<file path="config.mk">
export PLATFORM = ihp-sg13g2
export DESIGN_NAME = math_booth_radix4_mult
export DESIGN_NICKNAME = d
export VERILOG_FILES = /design/src/rtl/math_booth_pkg.sv /design/src/rtl/math_booth_radix4_pp.sv /design/src/rtl/math_booth_radix4_mult.sv
export SDC_FILE = /design/constraint.sdc
export NUM_CORES = 1
export LEC_CHECK = 0
export BUFFER_PORTS_ARGS = -buffer_cell sg13g2_buf_2
export CAP_MARGIN = 20
export CORE_ASPECT_RATIO = 0.75
export CORE_UTILIZATION = 30
export CTS_CLUSTER_DIAMETER = 150
export DETAILED_ROUTE_END_ITERATION = 12
export GPL_TIMING_DRIVEN = 0
export HOLD_SLACK_MARGIN = 0.15
export PLACE_DENSITY_LB_ADDON = 0.05
export SKIP_CTS_REPAIR_TIMING = 1
export SYNTH_ARGS = -nofsm -noshare
export SYNTH_HDL_FRONTEND = slang
export SYNTH_SLANG_ARGS = --single-unit
</file>
<file path="constraint.sdc">
create_clock -name i_clk -period 3.33 [get_ports i_clk]
set_input_delay 0 -clock i_clk [delete_from_list [all_inputs] [get_ports i_clk]]
set_output_delay 0 -clock i_clk [all_outputs]
set_load 0.02 [all_outputs]
</file>
<file path="src/rtl/math_booth_pkg.sv">
// Shared types for the radix-4 Booth multiplier.
// Contents:
//   booth_digit_t  - the recoded Booth digit (0, +A, +2A, -2A, -A)
//   booth_state_t  - the sequencer state (IDLE, CALC, DONE)
//   booth_decode   - maps a 3-bit multiplier window to its Booth digit
package math_booth_pkg;

  typedef enum logic [2:0] {
    ZERO,
    POS1,
    POS2,
    NEG2,
    NEG1
  } booth_digit_t;

  typedef enum logic [1:0] {
    IDLE,
    CALC,
    DONE
  } booth_state_t;

  // Window is {B[2k+1], B[2k], B[2k-1]}.
  function automatic booth_digit_t booth_decode(input logic [2:0] win);
    booth_digit_t dig;
    dig = ZERO;
    case (win)
      3'b001, 3'b010: dig = POS1;
      3'b011:         dig = POS2;
      3'b100:         dig = NEG2;
      3'b101, 3'b110: dig = NEG1;
      default:        dig = ZERO;
    endcase
    return dig;
  endfunction

endpackage

</file>
<file path="src/rtl/math_booth_radix4_pp.sv">
// Combinational radix-4 Booth partial-product selector.
// Ports:
//   window_i  3-bit multiplier window {B[2k+1], B[2k], B[2k-1]}
//   mcand_i   multiplicand already extended to N+2 bits (signed view)
//   pp_o      N+3-bit signed partial product (0, +-A, +-2A)
module math_booth_radix4_pp
  import math_booth_pkg::*;
#(
  parameter int unsigned N = 8
) (
  input  logic        [2:0] window_i,
  input  logic        [N+1:0] mcand_i,
  output logic signed [N+2:0] pp_o
);

  // One extra sign bit so that 2A and -2A never overflow.
  logic signed [N+2:0] a3;
  assign a3 = {mcand_i[N+1], mcand_i};

  always_comb begin
    pp_o = '0;
    case (booth_decode(window_i))
      POS1:    pp_o = a3;
      POS2:    pp_o = a3 <<< 1;
      NEG1:    pp_o = -a3;
      NEG2:    pp_o = -(a3 <<< 1);
      default: pp_o = '0;
    endcase
  end

endmodule

</file>
<file path="src/rtl/math_booth_radix4_mult.sv">
// Iterative radix-4 Booth multiplier, one Booth digit per clock.
// Ports:
//   i_clk, i_rst                  clock, synchronous active-high reset
//   i_valid / o_ready             operand handshake (accept in IDLE only)
//   i_signed                      1 = two's-complement operands, 0 = unsigned
//   i_multiplicand, i_multiplier  N-bit operands A and B
//   o_valid / i_ready             product handshake (held in DONE)
//   o_product                     2N-bit exact product, holds outside DONE
module math_booth_radix4_mult
  import math_booth_pkg::*;
#(
  parameter int unsigned N = 8
) (
  input  logic             i_clk,
  input  logic             i_rst,
  input  logic             i_valid,
  output logic             o_ready,
  input  logic             i_signed,
  input  logic [N-1:0]     i_multiplicand,
  input  logic [N-1:0]     i_multiplier,
  output logic             o_valid,
  input  logic             i_ready,
  output logic [2*N-1:0]   o_product
);

  localparam int unsigned D     = N / 2 + 1;
  localparam int unsigned AW    = N + 2;
  localparam int unsigned BW    = N + 3;
  localparam int unsigned PW    = N + 3;
  localparam int unsigned ACCW  = 2 * N + 2;
  localparam int unsigned CNT_W = $clog2(D);
  localparam logic [CNT_W-1:0] CNT_LAST = CNT_W'(D - 1);

  booth_state_t       state_q, state_d;
  logic [CNT_W-1:0]   cnt_q, cnt_d;
  logic [AW-1:0]      a_q, a_d;
  logic [BW-1:0]      b_q, b_d;
  logic [ACCW-1:0]    acc_q, acc_d;
  logic [2*N-1:0]     prod_q, prod_d;
  logic               ready_q, ready_d;
  logic               valid_q, valid_d;

  logic [2:0]         window;
  logic signed [PW-1:0] pp;
  logic [ACCW-1:0]    pp_ext;
  logic [ACCW-1:0]    pp_shift;

  // Select the current 3-bit window; B already carries the implicit 0 at bit 0.
  always_comb begin
    window = 3'b000;
    for (int unsigned k = 0; k < D; k++) begin
      if (cnt_q == CNT_W'(k)) window = b_q[2*k +: 3];
    end
  end

  math_booth_radix4_pp #(
    .N (N)
  ) u_pp (
    .window_i (window),
    .mcand_i  (a_q),
    .pp_o     (pp)
  );

  // Sign-extend the partial product and weight it by 4^k.
  assign pp_ext   = {{(ACCW - PW){pp[PW-1]}}, pp};
  assign pp_shift = pp_ext << {cnt_q, 1'b0};

  // Next-state, datapath and registered-output logic.
  always_comb begin
    state_d = state_q;
    cnt_d   = cnt_q;
    a_d     = a_q;
    b_d     = b_q;
    acc_d   = acc_q;
    prod_d  = prod_q;
    case (state_q)
      IDLE: begin
        if (i_valid) begin
          a_d     = i_signed ? {{2{i_multiplicand[N-1]}}, i_multiplicand}
                             : {2'b00, i_multiplicand};
          b_d     = i_signed ? {{2{i_multiplier[N-1]}}, i_multiplier, 1'b0}
                             : {2'b00, i_multiplier, 1'b0};
          acc_d   = '0;
          cnt_d   = '0;
          state_d = CALC;
        end
      end
      CALC: begin
        acc_d = acc_q + pp_shift;
        if (cnt_q == CNT_LAST) begin
          state_d = DONE;
          prod_d  = acc_d[2*N-1:0];
        end else begin
          cnt_d = cnt_q + CNT_W'(1);
        end
      end
      DONE: begin
        if (i_ready) state_d = IDLE;
      end
      default: state_d = IDLE;
    endcase
    ready_d = (state_d == IDLE);
    valid_d = (state_d == DONE);
  end

  // State and datapath registers.
  always_ff @(posedge i_clk) begin
    if (i_rst) begin
      state_q <= IDLE;
      cnt_q   <= '0;
      a_q     <= '0;
      b_q     <= '0;
      acc_q   <= '0;
      prod_q  <= '0;
      ready_q <= 1'b1;
      valid_q <= 1'b0;
    end else begin
      state_q <= state_d;
      cnt_q   <= cnt_d;
      a_q     <= a_d;
      b_q     <= b_d;
      acc_q   <= acc_d;
      prod_q  <= prod_d;
      ready_q <= ready_d;
      valid_q <= valid_d;
    end
  end

  assign o_ready   = ready_q;
  assign o_valid   = valid_q;
  assign o_product = prod_q;

endmodule

</file>
# == After elaboration in Yosys (flattened, before gate mapping) ==
# Index checks and enable logic that the tools add are counted.
# classes
n_mux,18
shifts,1
eq_ne,19
add_sub_neg,4
n_reduce_logical,10
# op_table
cell,n
$pmux 11 s4,1
$pmux 18 s2,1
$mux 3,7
$add 18x18->18,1
$eq 3x2->1 const B,6
$mux 18,1
$shl 18x4->18,1
$eq 3x3->1 const B,5
$pmux 3 s4,1
$mux 11,1
$neg 10->11,1
$neg 11->11,1
$mux 10,1
$eq 3x1->1 const B,3
$mux 2,3
$pmux 2 s3,1
$pmux 3 s2,1
$reduce_and 2->1,3
$eq 2x2->1 const B,2
$logic_not 2->1,2
$ne 2x2->1 const B,2
$reduce_or 2->1,2
$add 3x1->3 const B,1
$logic_not 3->1,1
3 further kinds,3
# word_totals
word_cells,60
register_bits,62
in_bits,21
out_inout_bits,18

# == Longest topological paths before layout ==
# Gate-level depths: netlist (run 1).
# depth
depth_word,14
ltp_mapped,24
depth_no_buf,18

# == Cells and area by module ==
# Synthesis (run 1) repeated with hierarchy kept, for this count alone.
# hier_totals
cells_unflattened,622
area_unflattened_um2,8267.0
# modules_own_cells
module,cells_per_inst,instances,seq_area_each_um2,area_per_inst_um2
math_booth_radix4_mult,493,1,2743.4,6968.2
math_booth_radix4_pp,129,1,0.0,1298.8

# == Worst setup path before layout (run 1) ==
# No wires, ideal clock.
# synth_path
path_kind,flip-flop to flip-flop
from,register cnt_q[1]
to,"register prod_q[14], in the netlist o_product[14]"
arrival_time_ps,2903
slack_ps,292
stages_incl_launch_ff,24
period_less_slack_ps,3038
required_ps,3195
cell_sequence,dfrbpq_1 -> buf_16 -> mux2_1 -> a22oi_1 -> buf_2 -> and4_1 -> buf_2 -> or4_1 -> nand3_1 -> a221oi_1 -> buf_2 -> a221oi_1 -> nor4_2 -> nor4_2 -> nor4_1 -> nor4_2 -> o21ai_1 -> nand4_1 -> a21oi_2 -> nor2_2 -> o21ai_1 -> buf_2 -> mux2_1 -> nor4_2
# synth_via
elab_chain_cells,13
elab_cells_between_ends,27
classes_between,add/sub: 1; eq/ne: 14; shift: 1; mux: 7; reduce/logical: 4
# synth_rtl
item,line_no,rtl
from (decl),math_booth_radix4_mult.sv:35,"logic [CNT_W-1:0] cnt_q, cnt_d;"
from (signal assigned),math_booth_radix4_mult.sv:119,cnt_q <= cnt_d;
$logic_not 3->1,math_booth_radix4_mult.sv:52,if (cnt_q == CNT_W'(k)) window = b_q[2*k +: 3];
$mux 3 (5 in series),math_booth_radix4_mult.sv:52,
"$eq 3x3->1, or another cell as far along",math_booth_pkg.sv:26,case (win)
$reduce_or 2->1,math_booth_pkg.sv:26,
$pmux 3 s4,math_booth_pkg.sv:26,
"$eq 3x2->1, or another cell as far along",math_booth_radix4_pp.sv:22,case (booth_decode(window_i))
$pmux 11 s4,math_booth_radix4_pp.sv:22,
$shl 18x4->18,math_booth_radix4_mult.sv:66,"assign pp_shift = pp_ext << {cnt_q, 1'b0};"
$add 18x18->18,math_booth_radix4_mult.sv:89,acc_d = acc_q + pp_shift;
to (signal assigned),math_booth_radix4_mult.sv:123,prod_q <= prod_d;
to (decl),math_booth_radix4_mult.sv:39,"logic [2*N-1:0] prod_q, prod_d;"
# Parallel ways exist; a longest one is shown, timed or not.
# A chain may end at the register's enable or synchronous reset.

# == Worst setup path after layout (run 1) ==
# layout_path
from,register cnt_q[1]
to,register acc_q[15]
# layout_via
elab_chain_cells,14
elab_cells_between_ends,27
classes_between,add/sub: 1; eq/ne: 14; shift: 1; mux: 8; reduce/logical: 3
# layout_rtl
item,line_no,rtl
$logic_not 3->1,math_booth_radix4_mult.sv:52,
$mux 3 (5 in series),math_booth_radix4_mult.sv:52,
"$eq 3x3->1, or another cell as far along",math_booth_pkg.sv:26,
$reduce_or 2->1,math_booth_pkg.sv:26,
$pmux 3 s4,math_booth_pkg.sv:26,
"$eq 3x2->1, or another cell as far along",math_booth_radix4_pp.sv:22,
$pmux 11 s4,math_booth_radix4_pp.sv:22,
$shl 18x4->18 (*),math_booth_radix4_mult.sv:66,
$add 18x18->18 (*),math_booth_radix4_mult.sv:89,
$pmux 18 s2 (*),math_booth_radix4_mult.sv:76,case (state_q)
to (signal assigned),math_booth_radix4_mult.sv:113,acc_q <= '0;
to (signal assigned),math_booth_radix4_mult.sv:122,acc_q <= acc_d;
to (decl),math_booth_radix4_mult.sv:38,"logic [ACCW-1:0] acc_q, acc_d;"
# Every way passes the cells marked *; elsewhere a longest branch is shown, timed or not.

==> results of run 1 <==
-- layer usage --
| layer | up-vias | part of all wire [%] |
|---|---|---|
| Metal3 | 123 | 53 |
| Metal1 | 2785 | - |
| Metal5 | - | 0.024 |
| Metal2 | 2439 | 45 |
| Metal4 | 2 | 2.6 |
-- layout by cell type (no fill, tap or decap), types with 7 or more instances in the layout --
cell             n
buf_8           24
or2_1            7
nand4_1          8
dfrbpq_1        55
inv_1           26
and2_1          18
nand3_1         13
o21ai_1         38
nand2_1         79
nor4_2          16
and3_1           9
mux2_1          15
tiehi           56
buf_1          125
a21o_1          20
xnor2_1         15
a221oi_1         9
nand3b_1        10
nor2b_1          8
xor2_1           9
a21oi_2          9
a21oi_1         67
nor3_1          32
nor2_1          74
dlygate4sd3_1   21
buf_4            8
buf_2           49
a22oi_1         25
-- cells by family (layout without fill, tap and decap cells) --
logic type      Yosys count  count (layout)  share of synthesized area, %
simple gates            316             316                          32.4
buf+inv                  89             257                          8.91
mux                      19              19                          4.34
xor+xnor                 24              24                          3.93
other cells               1              56                        0.0820
flops                    56              56                          31.0
compound gates          169             169                          19.4
-- flip-flops by register name, summed over array words and instances, names as in the netlist --
signal	cells
acc_q	16
o_product	16
a_q	9
b_q	9
cnt_q	3
state_q	2
o_ready	1
-- final cells by class --
class | count | area, um^2 | share of cell area, %
multi-input cells | 528 | 5500 | 48.6
plain buffers | 62 | 688 | 6.08
tie cells | 56 | 406 | 3.59
repair buffers | 159 | 1610 | 14.3
flip-flops and latches | 56 | 2750 | 24.3
inverters | 27 | 149 | 1.31
clock buffers | 9 | 212 | 1.88
-- path summary, 6_finish.rpt --
| kind | to | slack (ns) | cells past startpoint | startpoint |
|---|---|---|---|---|
| worst min-delay path | o_product[2] | 0.30 | 2 | o_product[2] |
| worst max-delay path | acc_q[15] | -0.24 | 26 | cnt_q[1] |
| worst max register to register | acc_q[15] | -0.24 | 26 | cnt_q[1] |
| worst min register to register | o_product[2] | 0.30 | 2 | o_product[2] |
-- worst max-delay path: cells and delay by family, from the launching register on --
kind / cells / cell delay, ns
muxes: 1 / 0.15
buffers and inverters: 8 / 0.84
and+or+nand+nor: 7 / 1.05
AOI/OAI and AO/OA: 10 / 1.21
DFF: 1 / 0.20
-- through the flow --
stage | setup slack, ns | std cells | TNS, ns
6_report | -0.238 | 897 | -1.58
5_1_grt | -0.479 | 897 | -4.29
4_1_cts | -0.775 | 820 | -8.47
3_5_place_dp | -0.744 | 811 | -8.01
3_3_place_gp | -0.304 | 767 | -2.01
2_1_floorplan | 0.292 | 729 | 0
-- power breakdown --
part	switching (mW)	internal (mW)
combinational	0.205	0.150
sequential	0.00945	0.935
clock	0.185	0.199
total	0.400	1.28
==> results.cfg, run 1 <==
[cts]
cts_buffers = 9
clk_path_buf_depth = 2
clk_latency_ns = 0.19
cts_tree = done
clk_pin_slew_worst_paths_ns = 0.03
cts_sinks = 56
cts-root-buf = buf_8
cts_max_level = 3

[global_route]
grt.overflow.total = 0
grt_pass1_vias = 5206
grt_max_degree = 9
use_metal3_pct = 14.9
grt_antenna_before_repair = 0
grt_pass1_wl_um = 36500
busiest_layer = Metal2
grt.total_usage_pct = 7.59
metal4_usage_pct = 0
use_metal2_pct = 15.3

[synth]
synth_top_area_share_pct = 31.0
synth-seq-cells = 56
postSynthCellCount = 674
syn-cell-area_um2 = 8850
yosysMostFrequentCell = nand2_1
yosysWarnings = 1
yosysTopAreaCell = dfrbpq_1
synthDistinctLibCells = 38
synth.yosys.seq_area_share_pct = 31.0
synthTopCellsByCount = 82 x nand2_1, 79 x nor2_1, 74 x a21oi_1
synth.area.top_cells = dfrbpq_1 31%, a21oi_1 7.6%, nand2_1 6.7%, nor2_1 6.5%, o21ai_1 3.9%
postSynthAreaPerCell_um2 = 13.1
ys.flop_type = dfrbpq_1

[finish]
drive_gt1_share_pct = 14.8
final_util_pct = 39.8
nNetsFinal = 920
area_delta_synth_final_pct = 27.8
nFillCells = 1872
final_area_um2 = 11300
antenna_cells = 0

[outcome]
status = finished with violations
violations = setup timing

[die]
die_h_um = 184
core_um2 = 28400
tap_cells = 0
io_pins = 39
initial_core_util_pct = 31.2
die_w_um = 233
rows = 38
die_area_um2 = 42900

[pwr]
p_leak_nw = 1110
p_per_area_nw_per_um2 = 149
power.total_mw = 1.68
irDropWorstVdd_v = 0.00272

[timing]
worstMarginPinSlew_ns = 0.407
max_clock_freq_mhz = 280
setup_ws_ns = -0.238
drv_fanout = 0
holdWs_ns = 0.296
min_period_ns = 3.57
setup_viol = 8
relSlewSlack_pct = 83.8
drv_slew = 0
rsz0062_at_grt = yes
fin_worst_skew_ns = 0.00559
fin_crit_sh_pct = 107
finalHoldViolCount = 0

[placement]
gp_congestion = 0.477
dpl-instance-area_um2 = 9920
hpwlAfterDp_um = 19600
portBuffers = 38

[detailed_routing]
wl_metal2_um = 11100
vias = 5349
drtIter0Drc = 306
drc = 0
ant_nets = 0
first_pass_iters = 4
drt-total-wl_um = 25000
wire_per_inst_um = 27.8
wl_metal3_um = 13200
dr_wl_metal4_um = 650
drt-vias-per-instance = 5.96

[critical_path]
path_class = register to register
crit_top_cell = nor4_2
cp.required_ns = 3.40
worstPathMaxFanout = 8
critPathSlowestCell = nor4_2
max_stage_delay_ns = 0.26
critPathLaunchType = register
worst_setup_path_end_kind = register
critPathArrivalTime_ns = 3.63

[min_path]
min_path_type = register to register

[job]
cap_viol_max_count = 0
No activity file was read; power rests on OpenSTA's default activity.
==> inputs of run 2 (changes only) <==
==> constraint.sdc (replaced) <==
create_clock -name i_clk -period 3.1 [get_ports i_clk]
set_input_delay 0 -clock i_clk [delete_from_list [all_inputs] [get_ports i_clk]]
set_output_delay 0 -clock i_clk [all_outputs]
set_load 0.005 [all_outputs]
==> results.cfg, run 2 (synthesized netlist as in run 1, its figures left out) <==
[critical_path]
cp.required_ns = 3.17
critPathArrivalTime_ns = 3.63
critPathLaunchType = register
path_class = register to register
worst_setup_path_end_kind = register
worstPathMaxFanout = 8

[timing]
drv_slew = 0
setup_viol = 13
fin_worst_skew_ns = 0.00644
holdWs_ns = 0.296
min_period_ns = 3.57
relSlewSlack_pct = 83.7
rsz0062_at_grt = yes
max_clock_freq_mhz = 280
worstMarginPinSlew_ns = 0.408
fin_crit_sh_pct = 115
drv_fanout = 0
setup_ws_ns = -0.469
finalHoldViolCount = 0

[detailed_routing]
drt-total-wl_um = 25000
ant_nets = 0
vias = 5356
drt-vias-per-instance = 5.97
drc = 0
first_pass_iters = 4
wire_per_inst_um = 27.9
drtIter0Drc = 367

[pwr]
power.total_mw = 1.81
p_clk_share_pct = 22.9
sw_frac_of_total_pct = 23.7
comb_power_share_pct = 21.1
p_per_area_nw_per_um2 = 160
pwr-share-seq_pct = 56.0
internal_power_mw = 1.38
irDropWorstVdd_v = 0.00293
power.net_switching_uw = 430
p_leak_nw = 1110

[cts]
cts-root-buf = buf_8
cts_tree = done
cts_max_level = 3
clk_pin_slew_worst_paths_ns = 0.03
clk_latency_ns = 0.19
cts_buffers = 9
cts_sinks = 56
clk_path_buf_depth = 2

[die]
initial_core_util_pct = 31.2
core_um2 = 28400
die_area_um2 = 42900
die_w_um = 233
rows = 38
die_h_um = 184
tap_cells = 0
io_pins = 39

[global_route]
grt.total_usage_pct = 7.59
grt.overflow.total = 0
grt_pass1_wl_um = 36500
grt_pass1_vias = 5206
grt_antenna_before_repair = 0
grt_max_degree = 9

[finish]
drive_gt1_share_pct = 15.1
antenna_cells = 0
final_area_um2 = 11300
nNetsFinal = 920
layout_common_cells = 125 x buf_1, 79 x nand2_1, 72 x nor2_1
multi_input_area_um2 = 5520
regArea_um2 = 2750
final_util_pct = 39.9
area_delta_synth_final_pct = 27.9
fin_cells = 897
final_common_cell = buf_1
nFillCells = 1872

[placement]
portBuffers = 38
dpl-instance-area_um2 = 9920
gp_congestion = 0.477
placed_cells = 811
hpwlAfterDp_um = 19600

[outcome]
status = finished with violations
violations = setup timing

[min_path]
min_path_type = register to register

[job]
cap_viol_max_count = 0
## run 2: changes by cell type in the layout (fill, tap and decap cells not counted)
| cell | delta |
|---|---|
| nor3_2 | +1 |
| nor2_1 | -2 |
| inv_2 | -1 |
| inv_1 | +1 |
| nor2_2 | +2 |
| nor3_1 | -1 |
## run 2: power by group through the flow
| stage | clock network (mW) | logic (mW) | registers [mW] |
|---|---|---|---|
| 3_5_place_dp | 0 | 0.322 | 1.02 |
| 3_3_place_gp | 0 | 0.300 | 1.02 |
| 6_report | 0.415 | 0.381 | 1.01 |
| 4_1_cts | 0.435 | 0.323 | 1.01 |
| 5_1_grt | 0.463 | 0.421 | 1.01 |
| 2_1_floorplan | 0 | 0.225 | 1.02 |
## run 2: final timing paths
kind	from	endpoint	depth (start not counted)	slack (ns)
worst min-delay path	o_product[2]	o_product[2]	2	0.30
worst min register to register	o_product[2]	o_product[2]	2	0.30
worst max-delay path	cnt_q[1]	acc_q[15]	26	-0.47
worst max register to register	cnt_q[1]	acc_q[15]	26	-0.47
## run 2: per-stage QoR
stage                     setup slack [ns]  setup TNS [ns]
after floorplan                     0.0621               0
after global placement              -0.534           -4.97
after detailed placement            -0.974          -12.18
after CTS                            -1.01          -12.73
after global routing                -0.709           -7.69
final                               -0.469           -4.06
## run 2: layout make-up
type                    count  share of cell area [%]
plain buffers              62                    6.07
clock buffers               9                    1.87
inverters                  27                    1.30
multi-input cells         528                    48.7
flip-flops and latches     56                    24.2
tie cells                  56                    3.59
repair buffers            159                    14.2
## run 2: layer usage
layer | vias up | share of wire [%] | routed length, um | GRT usage [%]
Metal5 | - | 0 | 0 | 0
Metal4 | 0 | 2.1 | 522 | 0
Metal3 | 114 | 53 | 13200 | 14.9
Metal2 | 2457 | 45 | 11300 | 15.3
Metal1 | 2785 | - | - | -
## run 2: worst max-delay path, stage by stage, from the launching register on
cell      delay (ns)
dfrbpq_2        0.20
buf_16          0.08
buf_2           0.08
mux2_1          0.15
a22oi_1         0.18
buf_4           0.17
buf_8           0.09
a21o_1          0.12
a21oi_1         0.11
o21ai_1         0.13
o21ai_1         0.09
buf_2           0.10
a221oi_1        0.22
nor4_2          0.10
nor4_2          0.26
nor4_2          0.10
buf_1           0.09
nor4_2          0.19
o21ai_1         0.11
nor3_2          0.18
buf_1           0.11
a21o_1          0.09
a22oi_1         0.09
nor4_2          0.16
buf_1           0.11
a22oi_1         0.06
nor2_1          0.07
==> inputs of run 3 (changes only) <==
--- a/config.mk
+++ b/config.mk
@@ -5,7 +5,7 @@
 export SDC_FILE = /design/constraint.sdc
 export NUM_CORES = 1
 export LEC_CHECK = 0
-export BUFFER_PORTS_ARGS = -buffer_cell sg13g2_buf_2
+export BUFFER_PORTS_ARGS = -buffer_cell sg13g2_buf_4
 export CAP_MARGIN = 20
 export CORE_ASPECT_RATIO = 0.75
 export CORE_UTILIZATION = 30
==> results.cfg, run 3 (synthesized netlist as in run 1, its figures left out) <==
[detailed_routing]
first_pass_iters = 4
drt-total-wl_um = 24900
wire_per_inst_um = 28.0
drc = 0
drt-vias-per-instance = 6.03
ant_nets = 0
drtIter0Drc = 319
vias = 5359

[die]
rows = 38
io_pins = 39
die_area_um2 = 42900
die_w_um = 233
die_h_um = 184
tap_cells = 0
initial_core_util_pct = 31.2
core_um2 = 28400

[finish]
final_util_pct = 40.5
layout_common_cells = 116 x buf_1, 81 x nand2_1, 71 x nor2_1
drive_gt1_share_pct = 15.4
fin_cells = 889
nNetsFinal = 912
antenna_cells = 0
final_common_cell = buf_1
area_delta_synth_final_pct = 30.0
final_area_um2 = 11500

[critical_path]
critPathLaunchType = register
max_stage_delay_ns = 0.27
crit_cells = 25
worst_setup_path_end_kind = register
worstPathMaxFanout = 8
ff2ff_path_depth = 25
timing.reg2reg.setup_slack_ns = -0.38
timing.critical_path.buf_inv = 7
critPathSlowestCell = nor4_2
path_class = register to register
cp.required_ns = 3.15
crit_top_cell = nor4_2
critPathArrivalTime_ns = 3.53
cpLargestDelayFamily = simple AND/OR/NAND/NOR gates

[cts]
cts_buffers = 9
clk_pin_slew_worst_paths_ns = 0.03
cts_sinks = 56
cts_tree = done
clk_path_buf_depth = 2
cts_max_level = 3
cts-root-buf = buf_8
clk_latency_ns = 0.19

[placement]
hpwlAfterDp_um = 19700
portBuffers = 38
gp_congestion = 0.479
placed_cells = 811
dpl-instance-area_um2 = 10100

[pwr]
pwr-share-seq_pct = 55.7
irDropWorstVdd_v = 0.00200
power.net_switching_uw = 431
p_leak_nw = 1110
p_per_area_nw_per_um2 = 158
internal_power_mw = 1.39
sw_frac_of_total_pct = 23.7
p_clk_share_pct = 22.9
comb_power_share_pct = 21.4
power.total_mw = 1.82

[min_path]
whs_path_depth = 2
min_path_type = register to register

[global_route]
grt_pass1_wl_um = 36700
grt.overflow.total = 0
grt.total_usage_pct = 7.63
grt_max_degree = 9
grt_pass1_vias = 5221
grt_antenna_before_repair = 0

[timing]
rsz0062_at_grt = yes
drv_fanout = 0
drv_slew = 0
holdWs_ns = 0.299
min_period_ns = 3.48
setup_viol = 15
worstMarginPinSlew_ns = 0.321
max_clock_freq_mhz = 287
fin_crit_sh_pct = 112
finalHoldViolCount = 0
relSlewSlack_pct = 87.2
setup_ws_ns = -0.381
fin_worst_skew_ns = 0.00718

[outcome]
violations = setup timing
status = finished with violations

[job]
cap_viol_max_count = 0
## run 3: cell types whose count changed in the layout (fill, tap and decap cells not counted), sizes merged
cell,before,now
buf,209,201
## run 3: area by class of cell
class | count | area, um^2
sequential | 56 | 2750
clock buffer | 9 | 212
tie | 56 | 406
buffer | 61 | 664
fill | 1864 | 16900
inverter | 27 | 151
multi-input combinational | 528 | 5530
timing repair buffer | 152 | 1810
## run 3: worst paths after layout
check / start / end
setup reg to reg: cnt_q[1] / o_product[14]
hold reg to reg: b_q[3] / b_q[3]
hold / removal: b_q[3] / b_q[3]
setup / recovery: cnt_q[1] / o_product[14]
## run 3: through the flow
step | TNS (ns) | worst slack [ns]
after global placement | -4.84 | -0.520
after global routing | -7.19 | -0.645
after detailed placement | -11.94 | -0.964
after CTS | -12.50 | -0.981
final | -3.10 | -0.381
after floorplan | 0 | 0.0621
## run 3: power by group through the flow
stage               sequential, mW  combinational (mW)  clock, mW
floorplan                     1.02               0.225          0
global placement              1.02               0.305          0
detailed placement            1.02               0.327          0
CTS                           1.01               0.328      0.438
global route                  1.01               0.427      0.464
finish                        1.01               0.389      0.416
## run 3: routing by layer
metal	share of wire, %	GRT usage, %	wire, um	vias to the layer above
Metal5	0.23	0	58	-
Metal4	3.1	0.103	782	2
Metal3	52	14.7	13100	130
Metal2	44	15.7	11000	2458
Metal1	-	-	-	2769
## run 3: worst register-to-register path, delay by kind of cell, from the launching register on
kind / cells / stage delay, ns
flops: 1 / 0.20
compound gates: 5 / 0.47
mux: 2 / 0.29
simple gates: 11 / 1.69
buf+inv: 7 / 0.70
